--- src/rtl/bcd_seq_converter_if.sv ---
// rtl/bcd_seq_converter_if.sv - binary input / packed BCD result bundle for bcd_seq_converter
interface bcd_seq_converter_if #(
   parameter int BIN_WIDTH = 16,
   parameter int DIGITS    = 4
);
   logic [BIN_WIDTH-1:0] bin_in;
   logic                 start;
   logic [4*DIGITS-1:0]  bcd_out;
   logic                 valid;
   logic                 busy;
   logic                 overflow;

   modport master (
      output bin_in, start,
      input  bcd_out, valid, busy, overflow
   );

   modport slave (
      input  bin_in, start,
      output bcd_out, valid, busy, overflow
   );
endinterface

--- src/rtl/bcd_seq_converter.sv ---
// rtl/bcd_seq_converter.sv - sequential shift-and-add-3 binary to packed BCD converter
module bcd_seq_converter #(
   parameter int BIN_WIDTH  = 16,
   parameter int DIGITS     = 4,
   parameter bit AUTO_START = 1'b1
) (
   input logic               clk,
   input logic               reset,
   bcd_seq_converter_if.slave bus
);

   function automatic int calc_digits(input int w);
      longint unsigned m;
      int n;
      m = (64'd1 << w) - 64'd1;
      n = 1;
      while (m >= 64'd10) begin
         m = m / 64'd10;
         n = n + 1;
      end
      return n;
   endfunction

   // Scratch always holds at least one digit above the displayed ones so overflow has a home.
   localparam int SD_MIN = calc_digits(BIN_WIDTH);
   localparam int SD     = (SD_MIN > DIGITS) ? SD_MIN : DIGITS + 1;
   localparam int CNT_W  = $clog2(BIN_WIDTH + 1);

   typedef enum logic [1:0] {IDLE, SHIFT, DONE} state_t;

   state_t               state_q, state_d;
   logic [BIN_WIDTH-1:0] bin_q, bin_d;
   logic [BIN_WIDTH-1:0] last_q, last_d;
   logic [4*SD-1:0]      scr_q, scr_d;
   logic [4*SD-1:0]      adj;
   logic [CNT_W-1:0]     cnt_q, cnt_d;
   logic [4*DIGITS-1:0]  bcd_q, bcd_d;
   logic                 valid_q, valid_d;
   logic                 busy_q, busy_d;
   logic                 ovf_q, ovf_d;
   logic                 trigger;
   logic                 hi_nonzero;

   assign trigger    = AUTO_START ? (bus.bin_in != last_q) : bus.start;
   assign hi_nonzero = |scr_q[4*SD-1:4*DIGITS];

   always_comb begin
      adj = '0;
      for (int i = 0; i < SD; i++) begin
         adj[4*i +: 4] = (scr_q[4*i +: 4] >= 4'd5) ? scr_q[4*i +: 4] + 4'd3 : scr_q[4*i +: 4];
      end
   end

   always_comb begin
      state_d = state_q;
      bin_d   = bin_q;
      last_d  = last_q;
      scr_d   = scr_q;
      cnt_d   = cnt_q;
      bcd_d   = bcd_q;
      valid_d = 1'b0;
      busy_d  = busy_q;
      ovf_d   = ovf_q;
      case (state_q)
         IDLE: begin
            if (trigger) begin
               bin_d   = bus.bin_in;
               last_d  = bus.bin_in;
               scr_d   = '0;
               cnt_d   = '0;
               busy_d  = 1'b1;
               state_d = SHIFT;
            end
         end
         SHIFT: begin
            {scr_d, bin_d} = {adj, bin_q} << 1;
            cnt_d = cnt_q + 1'b1;
            if (cnt_q == CNT_W'(BIN_WIDTH - 1)) begin
               state_d = DONE;
            end
         end
         DONE: begin
            ovf_d   = hi_nonzero;
            bcd_d   = hi_nonzero ? {DIGITS{4'h9}} : scr_q[4*DIGITS-1:0];
            valid_d = 1'b1;
            busy_d  = 1'b0;
            state_d = IDLE;
         end
         default: state_d = IDLE;
      endcase
   end

   always_ff @(posedge clk or negedge reset) begin
      if (!reset) begin
         state_q <= IDLE;
         bin_q   <= '0;
         last_q  <= '0;
         scr_q   <= '0;
         cnt_q   <= '0;
         bcd_q   <= '0;
         valid_q <= 1'b0;
         busy_q  <= 1'b0;
         ovf_q   <= 1'b0;
      end else begin
         state_q <= state_d;
         bin_q   <= bin_d;
         last_q  <= last_d;
         scr_q   <= scr_d;
         cnt_q   <= cnt_d;
         bcd_q   <= bcd_d;
         valid_q <= valid_d;
         busy_q  <= busy_d;
         ovf_q   <= ovf_d;
      end
   end

   assign bus.bcd_out  = bcd_q;
   assign bus.valid    = valid_q;
   assign bus.busy     = busy_q;
   assign bus.overflow = ovf_q;

endmodule

--- src/flat_wrapper.sv ---
// flat-port wrapper written by rule: the top's interface ports become plain ports
module bcd_seq_converter_flat 
#(
   parameter int BIN_WIDTH  = 16,
   parameter int DIGITS     = 4,
   parameter bit AUTO_START = 1'b1
)
  (clk, reset, bus_bin_in, bus_start, bus_bcd_out, bus_valid, bus_busy, bus_overflow);
  bcd_seq_converter_if #(.BIN_WIDTH(BIN_WIDTH), .DIGITS(DIGITS)) bus_i ();
  input logic clk;
  input logic reset;
  input wire logic [$bits(bus_i.bin_in)-1:0] bus_bin_in;
  input wire logic [$bits(bus_i.start)-1:0] bus_start;
  output wire logic [$bits(bus_i.bcd_out)-1:0] bus_bcd_out;
  output wire logic [$bits(bus_i.valid)-1:0] bus_valid;
  output wire logic [$bits(bus_i.busy)-1:0] bus_busy;
  output wire logic [$bits(bus_i.overflow)-1:0] bus_overflow;
  assign bus_i.bin_in = bus_bin_in;
  assign bus_i.start = bus_start;
  assign bus_bcd_out = bus_i.bcd_out;
  assign bus_valid = bus_i.valid;
  assign bus_busy = bus_i.busy;
  assign bus_overflow = bus_i.overflow;
  bcd_seq_converter #(.BIN_WIDTH(BIN_WIDTH), .DIGITS(DIGITS), .AUTO_START(AUTO_START)) u_core (.clk(clk), .reset(reset), .bus(bus_i));
endmodule
--- config.mk ---
export PLATFORM = asap7
export DESIGN_NAME = bcd_seq_converter_flat
export DESIGN_NICKNAME = d
export VERILOG_FILES = /design/src/rtl/bcd_seq_converter_if.sv /design/src/rtl/bcd_seq_converter.sv /design/src/flat_wrapper.sv
export SDC_FILE = /design/constraint.sdc
export NUM_CORES = 1
export LEC_CHECK = 0
export BUFFER_PORTS_ARGS = -buffer_cell BUFx2_ASAP7_75t_R
export CORE_MARGIN = 0.5
export CORE_UTILIZATION = 60
export CORNER = TC
export CTS_BUF_LIST = BUFx16f_ASAP7_75t_R
export DETAILED_ROUTE_END_ITERATION = 8
export GPL_ROUTABILITY_DRIVEN = 0
export PLACE_DENSITY = 0.81
export SLEW_MARGIN = 20
export SYNTH_ARGS = -nofsm -noshare
export SYNTH_HDL_FRONTEND = slang
export SYNTH_SLANG_ARGS = --single-unit
--- constraint.sdc ---
# times in ps, capacitances in fF
create_clock -name clk -period 361 [get_ports clk]
set_input_delay 36.1 -clock clk [delete_from_list [all_inputs] [get_ports clk]]
set_output_delay 36.1 -clock clk [all_outputs]
set_load 10 [all_outputs]
## Word-level counts from Yosys, hierarchy flattened

Cells that the tools add are included.

- Add/sub/neg operators: 6
- Multiply operators: 0
- Div/mod/pow operators: 0
- $lt $le $gt $ge: 5
- Shifts and indexed selects: 0
- Muxes and demuxes: 18
- Equality and inequality tests: 6
- Reduce and logical (&&, ||, !) cells: 8
- Bitwise operators: 0

Operators with widths:

| cell | number |
|---|---|
| case mux 20 bit (2 select lines) | 1 |
| two-way mux 16 bit | 2 |
| case mux 16 bit (2 select lines) | 1 |
| greater-or-equal comparator 4 x 3 -> 1 bit (second input constant) | 5 |
| two-way mux 20 bit | 1 |
| adder 4 x 2 -> 4 bit (second input constant) | 4 |
| two-way mux 4 bit | 4 |
| inequality test 16 bit | 1 |
| case mux 5 bit (2 select lines) | 1 |
| AND reduction 2 bit | 4 |
| adder 5 x 1 -> 5 bit (second input constant) | 1 |
| == test 5 x 4 -> 1 bit (second input constant) | 1 |
| two-way mux 5 bit | 1 |
| two-way mux 2 bit | 2 |
| inequality test 2 x 1 -> 1 bit (second input constant) | 2 |
| case mux 2 bit (2 select lines) | 1 |
| nonzero test 2 bit | 2 |
| OR reduction 4 bit | 1 |
| adder 3 x 2 -> 3 bit (second input constant) | 1 |
| two-way mux 3 bit | 1 |
| == test 2 x 1 -> 1 bit (second input constant) | 1 |
| == test 2 bit (second input constant) | 1 |
| logical NOT 2 bit | 1 |
| two-way mux 1 bit | 2 |
| case mux 1 bit (2 select lines) | 1 |

- Register bits: 78
- Input port bits: 19
- ROM bits: 0
- Bits in latches: 0
- Output and inout port bits: 19
- Memories: 0
- Memory bits (writable): 0
- Logic and storage cells: 52

## Logic depth before layout (Yosys ltp)

Gate-level depths: netlist (run 1).

- Depth in word-level cells: 3
- Gate-level depth with buffers: 7
- Mapped depth without buffers: 5

## Least setup slack after synthesis (run 1)

Ideal clock, no wire load.

- Path type: reg2reg
- Start: register u_core.last_q[0]
- End: register u_core.bin_q[11]
- Cell stages (with the launch flop): 8
- Library setup time: 28.6 ps
- Arrival time: 253.6 ps
- Setup slack: 78.8 ps
- Clock period less this slack: 282.2 ps
- Path buffers: 2
- Data required time: 332.4 ps
- Cell sequence: DFFASRHQNx1 -> XNOR2x1 -> OR4x1 -> OR2x2 -> OR3x1 -> BUFx3 -> BUFx12f -> AOI22x1

- Word-level cells in the longest chain between the ends: 3

RTL lines:

| item | RTL line | text |
|---|---|---|
| start, declared | bcd_seq_converter.sv:33 | `logic [BIN_WIDTH-1:0] last_q, last_d;` |
| start signal, assigned | bcd_seq_converter.sv:107 | `last_q <= last_d;` |
| inequality test 16 bit | bcd_seq_converter.sv:44 | `assign trigger = AUTO_START ? (bus.bin_in != last_q) : bus.start;` |
| inequality test 2 x 1 -> 1 bit (no source line) | n/a |  |
| AND reduction 2 bit (no source line) | n/a |  |
| end signal, assigned | bcd_seq_converter.sv:106 | `bin_q <= bin_d;` |
| end, declared | bcd_seq_converter.sv:32 | `logic [BIN_WIDTH-1:0] bin_q, bin_d;` |

No other way between the ends.
A chain may end at the register's enable or synchronous reset.

## Final worst setup path (run 1)

- Start: register u_core.last_q[8]
- End: register u_core.scr_q[9]

- Word-level cells in the longest chain between the ends: 3

RTL lines:

| item | RTL line | text |
|---|---|---|
| inequality test 16 bit | bcd_seq_converter.sv:44 |  |
| inequality test 2 x 1 -> 1 bit (no source line) | n/a |  |
| AND reduction 2 bit (no source line) | n/a |  |
| end signal, assigned | bcd_seq_converter.sv:108 | `scr_q <= scr_d;` |
| end, declared | bcd_seq_converter.sv:34 | `logic [4*SD-1:0] scr_q, scr_d;` |

No other way between the ends.

==> results of run 1 <==
## power by group through the flow
stage	Sequential [mW]	Clock (mW)	Combinational (mW)
after floorplan	0.509	0	0.563
after global placement	0.523	0	0.622
final	0.523	0.283	0.635
after global routing	0.532	0.293	0.662
after detailed placement	0.527	0	0.632
after CTS	0.523	0.284	0.635
## worst paths after layout
path,end
min in group clk,u_core.last_q[0]$_DFFE_PN0P_
worst min register to register,u_core.bin_q[12]$_DFFE_PN0P_
worst max-delay path,u_core.scr_q[9]$_DFFE_PN0P_
max in group asynchronous,u_core.last_q[14]$_DFFE_PN0P_
worst max register to register,u_core.scr_q[9]$_DFFE_PN0P_
worst min-delay path,u_core.bus.bcd_out[11]$_DFFE_PN0P_
## per-stage QoR
stage / cells / util (%) / instance area [um^2] / hold WS, ps
global placement: 599 / 67.34 / 70.89 / 55.22
detailed placement: 599 / 67.34 / 70.89 / 55.79
CTS: 615 / 70.48 / 74.20 / 17.66
global route: 615 / 70.48 / 74.20 / 17.43
floorplan: 501 / - / 67.36 / 14.94
finish: 615 / 70.48 / 74.20 / 14.22
## flip-flops by register name, indices dropped and copies added (netlist names)
signal and count:
u_core.bin_q 16, u_core.bus.bcd_out 16, u_core.bus.busy 1, u_core.bus.overflow 1
u_core.bus.valid 1, u_core.cnt_q 5, u_core.last_q 16, u_core.scr_q 20
u_core.state_q 2
## cells in the mapped netlist, drive strengths merged
| cell | n |
|---|---|
| AND2 | 2 |
| AND3 | 18 |
| AND4 | 4 |
| AO21 | 40 |
| AO211 | 15 |
| AO22 | 1 |
| AO221 | 1 |
| AO31 | 1 |
| AO32 | 15 |
| AOI21 | 1 |
| AOI22 | 15 |
| BUF | 27 |
| DFFASRHQN | 78 |
| INV | 68 |
| NAND2 | 34 |
| NOR2 | 14 |
| OA21 | 23 |
| OA211 | 28 |
| OAI21 | 3 |
| OAI22 | 1 |
| OR2 | 2 |
| OR3 | 8 |
| OR4 | 4 |
| TIEHI | 1 |
| XNOR2 | 12 |
| XOR2 | 8 |
## cell families after synthesis
group | Yosys count
AO/OA/AOI/OAI | 144
XOR/XNOR | 20
buffers and inverters | 95
flip-flops | 78
other | 1
AND/OR/NAND/NOR | 86
## cells in the final DEF (no fill, tap or decap), drive strengths merged
| cell | n |
|---|---|
| DFFASRHQN | 78 |
| TIEHI | 78 |
| INV | 75 |
| BUF | 58 |
| AO21 | 40 |
| NAND2 | 34 |
| OA211 | 28 |
| OA21 | 23 |
| AND3 | 18 |
| AO32 | 15 |
| AO211 | 15 |
| AOI22 | 15 |
| NOR2 | 14 |
| XNOR2 | 12 |
| OR3 | 8 |
| XOR2 | 8 |
| OR4 | 4 |
| AND4 | 4 |
| OAI21 | 3 |
| OR2 | 2 |
| AND2 | 2 |
| AO31 | 1 |
| AO22 | 1 |
| AOI21 | 1 |
| OAI22 | 1 |
| AO221 | 1 |
## layer usage
metal	track usage, %	vias up	routed length [um]
M1	-	1582	-
M2	25.44	2377	365
M3	25.20	294	613
M4	1.866	32	109
M5	3.357	0	26
M6	0	0	0
M7	0	-	0
## area by class of cell
| cell class | count | area, um^2 |
|---|---|---|
| Multi-Input combinational cell | 250 | 28.77 |
| Sequential cell | 78 | 29.57 |
| Clock buffer | 9 | 2.887 |
| Timing Repair Buffer | 49 | 3.937 |
| Tie cell | 78 | 3.412 |
| Clock inverter | 7 | 0.4228 |
| Fill cell | 531 | 31.07 |
| Tap cell | 76 | 2.216 |
| Inverter | 68 | 2.989 |
## critical path: cells and delay by family, from the launching register on
family,cells,cell delay (ps)
XOR/XNOR,1,37
flip-flops,1,61
buffers and inverters,1,38
AND/OR/NAND/NOR,2,81
AO/OA/AOI/OAI,2,65
==> impl_metrics.tcl, run 1 <==
set metrics [dict create \
    path_clk_slew_ps 11 \
    startpoint "u_core.last_q[8]$_DFFE_PN0P_" \
    grt.overflow.total 0 \
    r2r_setup_slack_ps 51 \
    cts_max_path_buffers 2 \
    grt_use_total_pct 11.44 \
    synthAdderAreaFrac_pct 0 \
    drc 0 \
    start_kind "flop" \
    ys_seq_area_share_pct 46.21 \
    setup_viol 0 \
    synth_cell_types 34 \
    min_path_type "in2async" \
    worstPathRequired_ps 386 \
    postSynthAreaPerCell_um2 0.1509 \
    synth_compound_area_share_pct 27.61 \
    clock_latency_ps 47 \
    crit-reg2reg-launch "u_core.last_q[8]$_DFFE_PN0P_" \
    numCtsBuffers 9 \
    postCtsSetupBuffers 0 \
    cts_tree "done" \
    wl_per_cell_um 1.811 \
    yosysTopAreaCell "DFFASRHQNx1" \
    synth_comb_area_leader "compound AO/OA/AOI/OAI gates" \
    synth-seq-cells 78 \
    path_max_fanout 25 \
    finalPower_mw 1.441 \
    yosys_warnings 1 \
    die_h_um 11.33 \
    irDropWorstVdd_mv 8.655 \
    dpl.hpwl_um 756.8 \
    fmax_ghz 3.224 \
    setup_tns_ps 0 \
    drtAntennaViolNets 0 \
    status "finished clean" \
    switchingPower_uw 545.8 \
    fp.dieW_um 11.33 \
    cp_slowest_stage_delay_ps 61 \
    grt_pass1_vias 4078 \
    min_period_ps 310.2 \
    clock_power_share_pct 19.6 \
    crit_type "reg2reg" \
    hold_viol_final 0 \
    cp-end-kind "flop" \
    htreeDepth 3 \
    area_growth_pct 15.95 \
    slew_viol_final 0 \
    p_comb_share_pct 44.0 \
    intPower_uw 895.0 \
    antenna_cells 0 \
    final.setup.worst_slack_ps 50.83 \
    worstPathCellList "XOR2x2 -> AND4x1 -> AND2x4 -> AO31x2 -> BUFx3 -> AO32x1" \
    netlist_instances 424 \
    slew-limit-headroom_pct 52.42 \
    num_rows 38 \
    io_pins 38 \
    maxCapViolations 0 \
    slowest_stage "DFFASRHQNx1" \
    syn-cell-area_um2 63.99 \
    grt_pass1_wl_mm 1.867 \
    hold_buffers 0 \
    core_area_um2 105.3 \
    synth_area_leaders "DFFASRHQNx1 (46%), AO21x1 (5.5%), AO211x2 (5.5%), OA211x2 (5.1%), NAND2x1 (4.6%)" \
    grt_max_degree 79 \
    dp_slack_ps 51.20 \
    vias 4285 \
    root_buffer "BUFx16f" \
    yosysTopAreaCellShare_pct 46.21 \
    layout.nets 553 \
    die-area_um2 128.3 \
    p_per_area_nw_per_um2 19420 \
    drt_iter0_markers 132 \
    firstDrtPassIters 4 \
    ctsResizeCount 0 \
    post-route-period-util_pct 85.92 \
    cts_sinks 78 \
    worstPathArrival_ps 335 \
    rsz0062_at_grt "false" \
    p_sw_share_pct 37.88 \
    tightest_slew_ps 152.2 \
    drive_above_1_share_pct 26.53 \
    skew_ps 3.886 \
    r2r_cells 6 \
    start_util_pct 60.79 \
    seq_power_share_pct 36.3 \
    via_per_inst 6.967 \
    synth-xor-area-share_pct 5.309 \
    place.port_buffers 36 \
    yosys.area_share.simple_pct 12.03 \
    drt-total-wl_mm 1.114 \
    p_leak_nw 50.26 \
]
(Power assumes the default switching activity.)
==> run 2, diff against run 1 <==
CORE_UTILIZATION = 65   (was 60)
GPL_TIMING_DRIVEN = 0   (was unset)
PLACE_DENSITY = 0.87   (was 0.81)
clock period = 398 ps   (was 361 ps; I/O delays follow)
==> run 2 against run 1 <==
Compared with the run above: worst hold slack lost 12 ps; sequential cell count stayed put; largest cell class unchanged; maximum frequency up 5.1%; global-route usage increased by 0.98 points; non-clock buffer count grew 16; highest routed layer unchanged.
==> impl_metrics.tcl, run 2 (synthesis results as in run 1) <==
set metrics [dict create \
    cts_max_path_buffers 2 \
    r2r_end "u_core.last_q[8]$_DFFE_PN0P_" \
    tightest_slew_ps 92.31 \
    hold_buffers 0 \
    p_leak_nw 54.26 \
    via_per_inst 7.172 \
    firstDrtPassIters 4 \
    finalPower_mw 1.321 \
    p_per_area_nw_per_um2 17370 \
    drt-total-wl_mm 1.157 \
    rsz0062_at_grt "false" \
    worstPathArrival_ps 323 \
    layout_common_cells "DFFASRHQNx1 (78), TIEHIx1 (78), INVx1 (70), BUFx2 (49), AO21x1 (40)" \
    grt_pass1_vias 4042 \
    slew_viol_final 0 \
    largest_reg_flops 20 \
    drc 0 \
    place.port_buffers 36 \
    fp.dieW_um 10.92 \
    area_growth_pct 18.84 \
    wl_per_cell_um 1.845 \
    largest_register "u_core.scr_q" \
    routed-wl-m3_um 609 \
    root_buffer "BUFx16f" \
    status "finished clean" \
    die_h_um 10.92 \
    cp-end-kind "flop" \
    cts_tree "done" \
    num_rows 36 \
    hold_viol_final 0 \
    p_comb_share_pct 44.7 \
    vias 4497 \
    path_clk_slew_ps 11 \
    setup_tns_ps 0 \
    grt.overflow.total 0 \
    drt_iter0_markers 120 \
    grt_pass1_wl_mm 1.937 \
    clock_latency_ps 48 \
    skew_ps 4.189 \
    die-area_um2 119.3 \
    core_area_um2 96.05 \
    crit_end "u_core.last_q[8]$_DFFE_PN0P_" \
    irDropWorstVdd_mv 7.215 \
    drt-m2-wl_um 391 \
    post-route-period-util_pct 74.13 \
    crit-reg2reg-launch "u_core.last_q[0]$_DFFE_PN0P_" \
    r2r_setup_slack_ps 103 \
    crit_type "reg2reg" \
    clock_power_share_pct 19.4 \
    layout.nets 569 \
    min_path_type "in2async" \
    intPower_uw 818.4 \
    fmax_ghz 3.390 \
    grt_max_degree 28 \
    htreeDepth 3 \
    startpoint "u_core.last_q[0]$_DFFE_PN0P_" \
    ctsResizeCount 0 \
    r2r_cells 7 \
    seq_power_share_pct 35.8 \
    slew-limit-headroom_pct 71.15 \
    dpl.hpwl_um 842.6 \
    io_pins 38 \
    start_kind "flop" \
    min_period_ps 295.0 \
    wl_m4_um 130 \
    p_sw_share_pct 38.05 \
    start_util_pct 66.62 \
    maxCapViolations 0 \
    drive_above_1_share_pct 28.29 \
    numCtsBuffers 9 \
    postCtsSetupBuffers 0 \
    antenna_cells 0 \
    worstPathRequired_ps 426 \
    grt_use_total_pct 12.43 \
    setup_viol 0 \
    cts_sinks 78 \
    switchingPower_uw 502.8 \
    path_max_fanout 10 \
    drtAntennaViolNets 0 \
]
run 2: routing by layer:
layer	global-route usage [%]	up-vias	share of wire [%]
M1	-	1614	-
M2	29.69	2480	34
M3	25.91	370	53
M4	2.099	33	11
M5	3.447	0	2.2
M6	0	0	0
M7	0	-	0
run 2: per-stage QoR:
stage | std cells | hold WS [ps] | instance area (um^2) | util, % | worst slack [ps]
after global routing | 627 | 1.304 | 76.05 | 79.17 | 99.68
after CTS | 627 | 1.306 | 76.05 | 79.17 | 105.7
after global placement | 609 | 55.68 | 72.08 | 75.05 | 107.7
final | 627 | 1.746 | 76.05 | 79.17 | 103.0
after detailed placement | 611 | 53.52 | 72.74 | 75.73 | 107.1
after floorplan | 501 | 18.64 | 67.36 | - | 115.8
run 2: worst min-delay path by stage:
stage                                    endpoint
global route        u_core.last_q[10]$_DFFE_PN0P_
detailed placement  u_core.last_q[10]$_DFFE_PN0P_
global placement     u_core.bin_q[13]$_DFFE_PN0P_
floorplan             u_core.bin_q[0]$_DFFE_PN0P_
CTS                 u_core.last_q[10]$_DFFE_PN0P_
finish              u_core.last_q[10]$_DFFE_PN0P_
run 2: worst max-delay path, stage by stage (launching register included):
cell and delay (ps):
DFFASRHQNx1 68, XNOR2x1 27, OR4x1 44, NOR2x1 21
BUFx6f 27, BUFx4f 29, AO211x2 33, OA21x2 21
run 2: power groups by stage:
| stage | Combinational (mW) | Clock, mW | Sequential [mW] |
|---|---|---|---|
| global placement | 0.573 | 0 | 0.472 |
| CTS | 0.588 | 0.258 | 0.472 |
| finish | 0.591 | 0.257 | 0.473 |
| global route | 0.614 | 0.266 | 0.480 |
| floorplan | 0.510 | 0 | 0.462 |
| detailed placement | 0.586 | 0 | 0.475 |
run 2: area by class of cell:
cell class,count,area [um^2]
Tap cell,72,2.100
Multi-Input combinational cell,250,28.77
Fill cell,454,20.00
Timing Repair Buffer,38,3.281
Clock buffer,9,2.887
Clock inverter,7,0.4228
Sequential cell,78,29.57
Buffer,27,2.624
Inverter,68,2.989
Tie cell,78,3.412
==> run 3, diff against run 2 <==
ABC_AREA = 1   (was unset)
CORE_UTILIZATION = 61   (was 65)
PLACE_DENSITY = 0.82   (was 0.87)
clock period = 300 ps   (was 398 ps; I/O delays follow)
==> run 3 against run 2 <==
Compared with the run above: first-iteration DRC count is 33% lower; clock power is 32% higher; critical path type unchanged; sequential share of layout area is 2.8 points lower; die area is 13% higher; clock skew is 0.48 ps lower; combinational power is 96% higher; register-to-register slack worse by 94 ps; largest cell class is now multi-input gates; highest routed layer unchanged.
==> impl_metrics.tcl, run 3 <==
set metrics [dict create \
    status "finished clean" \
    synthAdderAreaFrac_pct 0 \
    hold_viol_final 0 \
    cts_sinks 78 \
    drt-total-wl_mm 1.211 \
    core_area_um2 110.9 \
    path_clk_slew_ps 11 \
    maxCapViolations 0 \
    start_kind "flop" \
    clock_power_share_pct 16.2 \
    seq_power_share_pct 28.4 \
    yosysTopAreaCellShare_pct 43.19 \
    drtAntennaViolNets 0 \
    drt_iter0_markers 80 \
    drive_above_1_share_pct 21.91 \
    area_growth_pct 19.72 \
    r2r_end "u_core.bin_q[11]$_DFFE_PN0P_" \
    fmax_ghz 3.431 \
    top_layer "M5" \
    cts_max_path_buffers 2 \
    vias 4758 \
    layout_common_cells "DFFASRHQNx1 (78), TIEHIx1 (78), NAND2x1 (74), INVx1 (65), OAI21x1 (57)" \
    r2r_setup_slack_ps 9 \
    ys_seq_area_share_pct 43.19 \
    setup_viol 0 \
    postSynthAreaPerCell_um2 0.1386 \
    min_period_ps 291.5 \
    slowest_stage "DFFASRHQNx1" \
    drt-m2-wl_um 423 \
    crit_type "reg2reg" \
    synth_compound_area_share_pct 18.80 \
    place.port_buffers 36 \
    tightest_slew_ps 80.67 \
    yosys_most_used_dff "DFFASRHQNx1" \
    cts_tree "done" \
    synth-seq-cells 78 \
    firstDrtPassIters 6 \
    slew_viol_final 0 \
    final.setup.worst_slack_ps 8.548 \
    min_path_type "in2async" \
    grt_pass1_wl_mm 1.976 \
    grt_pass1_vias 4431 \
    die_h_um 11.59 \
    rsz0062_at_grt "false" \
    yosys_warnings 1 \
    synth_cell_types 24 \
    synth.most_common_cell "DFFASRHQNx1" \
    antenna_cells 0 \
    start_util_pct 61.75 \
    routed-wl-m3_um 631 \
    root_buffer "BUFx16f" \
    grt.overflow.total 0 \
    slew-limit-headroom_pct 74.79 \
    switchingPower_uw 923.4 \
    grt_use_total_pct 11.36 \
    via_per_inst 6.636 \
    fp.dieW_um 11.59 \
    io_pins 38 \
    crit-reg2reg-launch "u_core.last_q[11]$_DFFE_PN0P_" \
    synth_comb_area_leader "simple AND/OR/NAND/NOR gates" \
    largest_reg_flops 20 \
    layout.nets 654 \
    p_per_area_nw_per_um2 25590 \
    cp_slowest_stage_delay_ps 67 \
    path_max_fanout 10 \
    synthTopCellsByCount "DFFASRHQNx1 (78), NAND2x1 (74), INVx1 (65), OAI21x1 (57), AO21x1 (50)" \
    netlist_instances 494 \
    num_rows 39 \
    cp-end-kind "flop" \
    irDropWorstVdd_mv 12.94 \
    yosysTopAreaCell "DFFASRHQNx1" \
    worstPathRequired_ps 326 \
    synth_area_leaders "DFFASRHQNx1 (43%), OAI21x1 (9.7%), NAND2x1 (9.5%), AO21x1 (6.4%), INVx1 (4.2%)" \
    largest_register "u_core.scr_q" \
    synth-xor-area-share_pct 5.622 \
    clock_latency_ps 48 \
    async_flop_share_pct 100.0 \
    grt_max_degree 31 \
    wl_per_cell_um 1.689 \
    skew_ps 3.709 \
    yosys.area_share.simple_pct 24.64 \
    dpl.hpwl_um 900 \
    r2r_cells 9 \
    wl_m4_um 134 \
    p_leak_nw 59.22 \
    dp_slack_ps 4.358 \
    drc 0 \
    post-route-period-util_pct 97.15 \
    die-area_um2 134.4 \
    p_sw_share_pct 44.01 \
    htreeDepth 3 \
    numCtsBuffers 9 \
    p_comb_share_pct 55.4 \
    syn-cell-area_um2 68.47 \
    worstPathArrival_ps 318 \
    intPower_mw 1.174 \
    worstPathCellList "BUFx3 -> XNOR2x2 -> NOR2x1 -> NAND2x1 -> NOR2x1 -> AOI21x1 -> BUFx6f -> OAI21x1 -> NAND2x1" \
    setup_tns_ps 0 \
]
## run 3: cell count changes after synthesis, sizes merged, moves of 8 or more
| cell | change |
|---|---|
| AO21 | +10 |
| AND2 | +12 |
| AND3 | +11 |
| OA21 | -14 |
| NAND3 | +15 |
| NAND2 | +41 |
| AOI22 | -15 |
| XOR2 | +8 |
| NOR2 | +15 |
| AO211 | -15 |
| OA211 | -28 |
| AO32 | -15 |
| OR3 | +9 |
| OAI21 | +54 |
## run 3: timing repair
item / in CTS / in global routing
endpoints found under the hold margin: 20 / 0
endpoints found under the setup margin: 0 / 24
gates resized for setup: 0 / 1
hold buffers: 1 / 0
setup buffers: 0 / 14
## run 3: worst max path at each step
stage | start | to | slack (ps) | cells after the start
after global routing | u_core.last_q[11]$_DFFE_PN0P_ | u_core.bin_q[11]$_DFFE_PN0P_ | 0.8 | 9
after CTS | u_core.scr_q[16]$_DFFE_PN0P_ | u_core.bus.bcd_out[0]$_DFFE_PN0P_ | 6 | 6
after detailed placement | u_core.last_q[0]$_DFFE_PN0P_ | u_core.scr_q[6]$_DFFE_PN0P_ | 4 | 9
after global placement | u_core.last_q[11]$_DFFE_PN0P_ | u_core.scr_q[7]$_DFFE_PN0P_ | 8 | 9
final | u_core.last_q[11]$_DFFE_PN0P_ | u_core.bin_q[11]$_DFFE_PN0P_ | 9 | 9
after floorplan | u_core.last_q[11]$_DFFE_PN0P_ | u_core.scr_q[13]$_DFFE_PN0P_ | 24 | 9
## run 3: area by class of cell
type | instances | area (um^2)
buffer | 21 | 2.260
clock buffer | 9 | 2.887
clock inverter | 6 | 0.3791
fill | 560 | 28.91
inverter | 67 | 3.018
multi-input combinational | 327 | 33.59
sequential | 78 | 29.57
tap | 78 | 2.274
tie | 78 | 3.412
timing repair buffer | 53 | 4.578
## run 3: routing by layer
layer,GRT usage (%),up-vias
M1,-,1784
M2,26.60,2634
M3,23.98,307
M4,2.399,33
M5,2.874,0
M6,0,0
M7,0,-
## run 3: worst max-delay path: cells and delay by family (launching register included)
family	cells	cell delay [ps]
xor gates and xnor gates	1	29
DFF	1	67
and+or+nand+nor	4	58
buffers and inverters	2	62
AOI/OAI and AO/OA	2	50
## run 3: kinds of logic after synthesis
| logic type | Yosys count |
|---|---|
| compound gates | 124 |
| xor+xnor | 24 |
| buf+inv | 88 |
| flops | 78 |
| other cells | 1 |
| simple gates | 179 |
## run 3: power groups by stage
stage	combinational (mW)	sequential (mW)	clock (mW)
floorplan	0.986	0.591	0
global placement	1.10	0.600	0
finish	1.16	0.596	0.339
detailed placement	1.12	0.604	0
global route	1.21	0.605	0.352
CTS	1.12	0.599	0.341
## run 3: metrics by stage
step | util (%) | power [mW] | hold slack, ps | instances | area (um^2)
2_1_floorplan | - | 1.578 | 8.837 | 571 | 71.84
3_5_place_dp | 69.80 | 1.719 | 40.09 | 687 | 77.39
3_3_place_gp | 69.20 | 1.695 | 55.86 | 685 | 76.73
6_report | 73.93 | 2.098 | 5.054 | 717 | 81.97
4_1_cts | 72.81 | 2.060 | 3.760 | 703 | 80.73
5_1_grt | 73.93 | 2.170 | 4.996 | 717 | 81.97
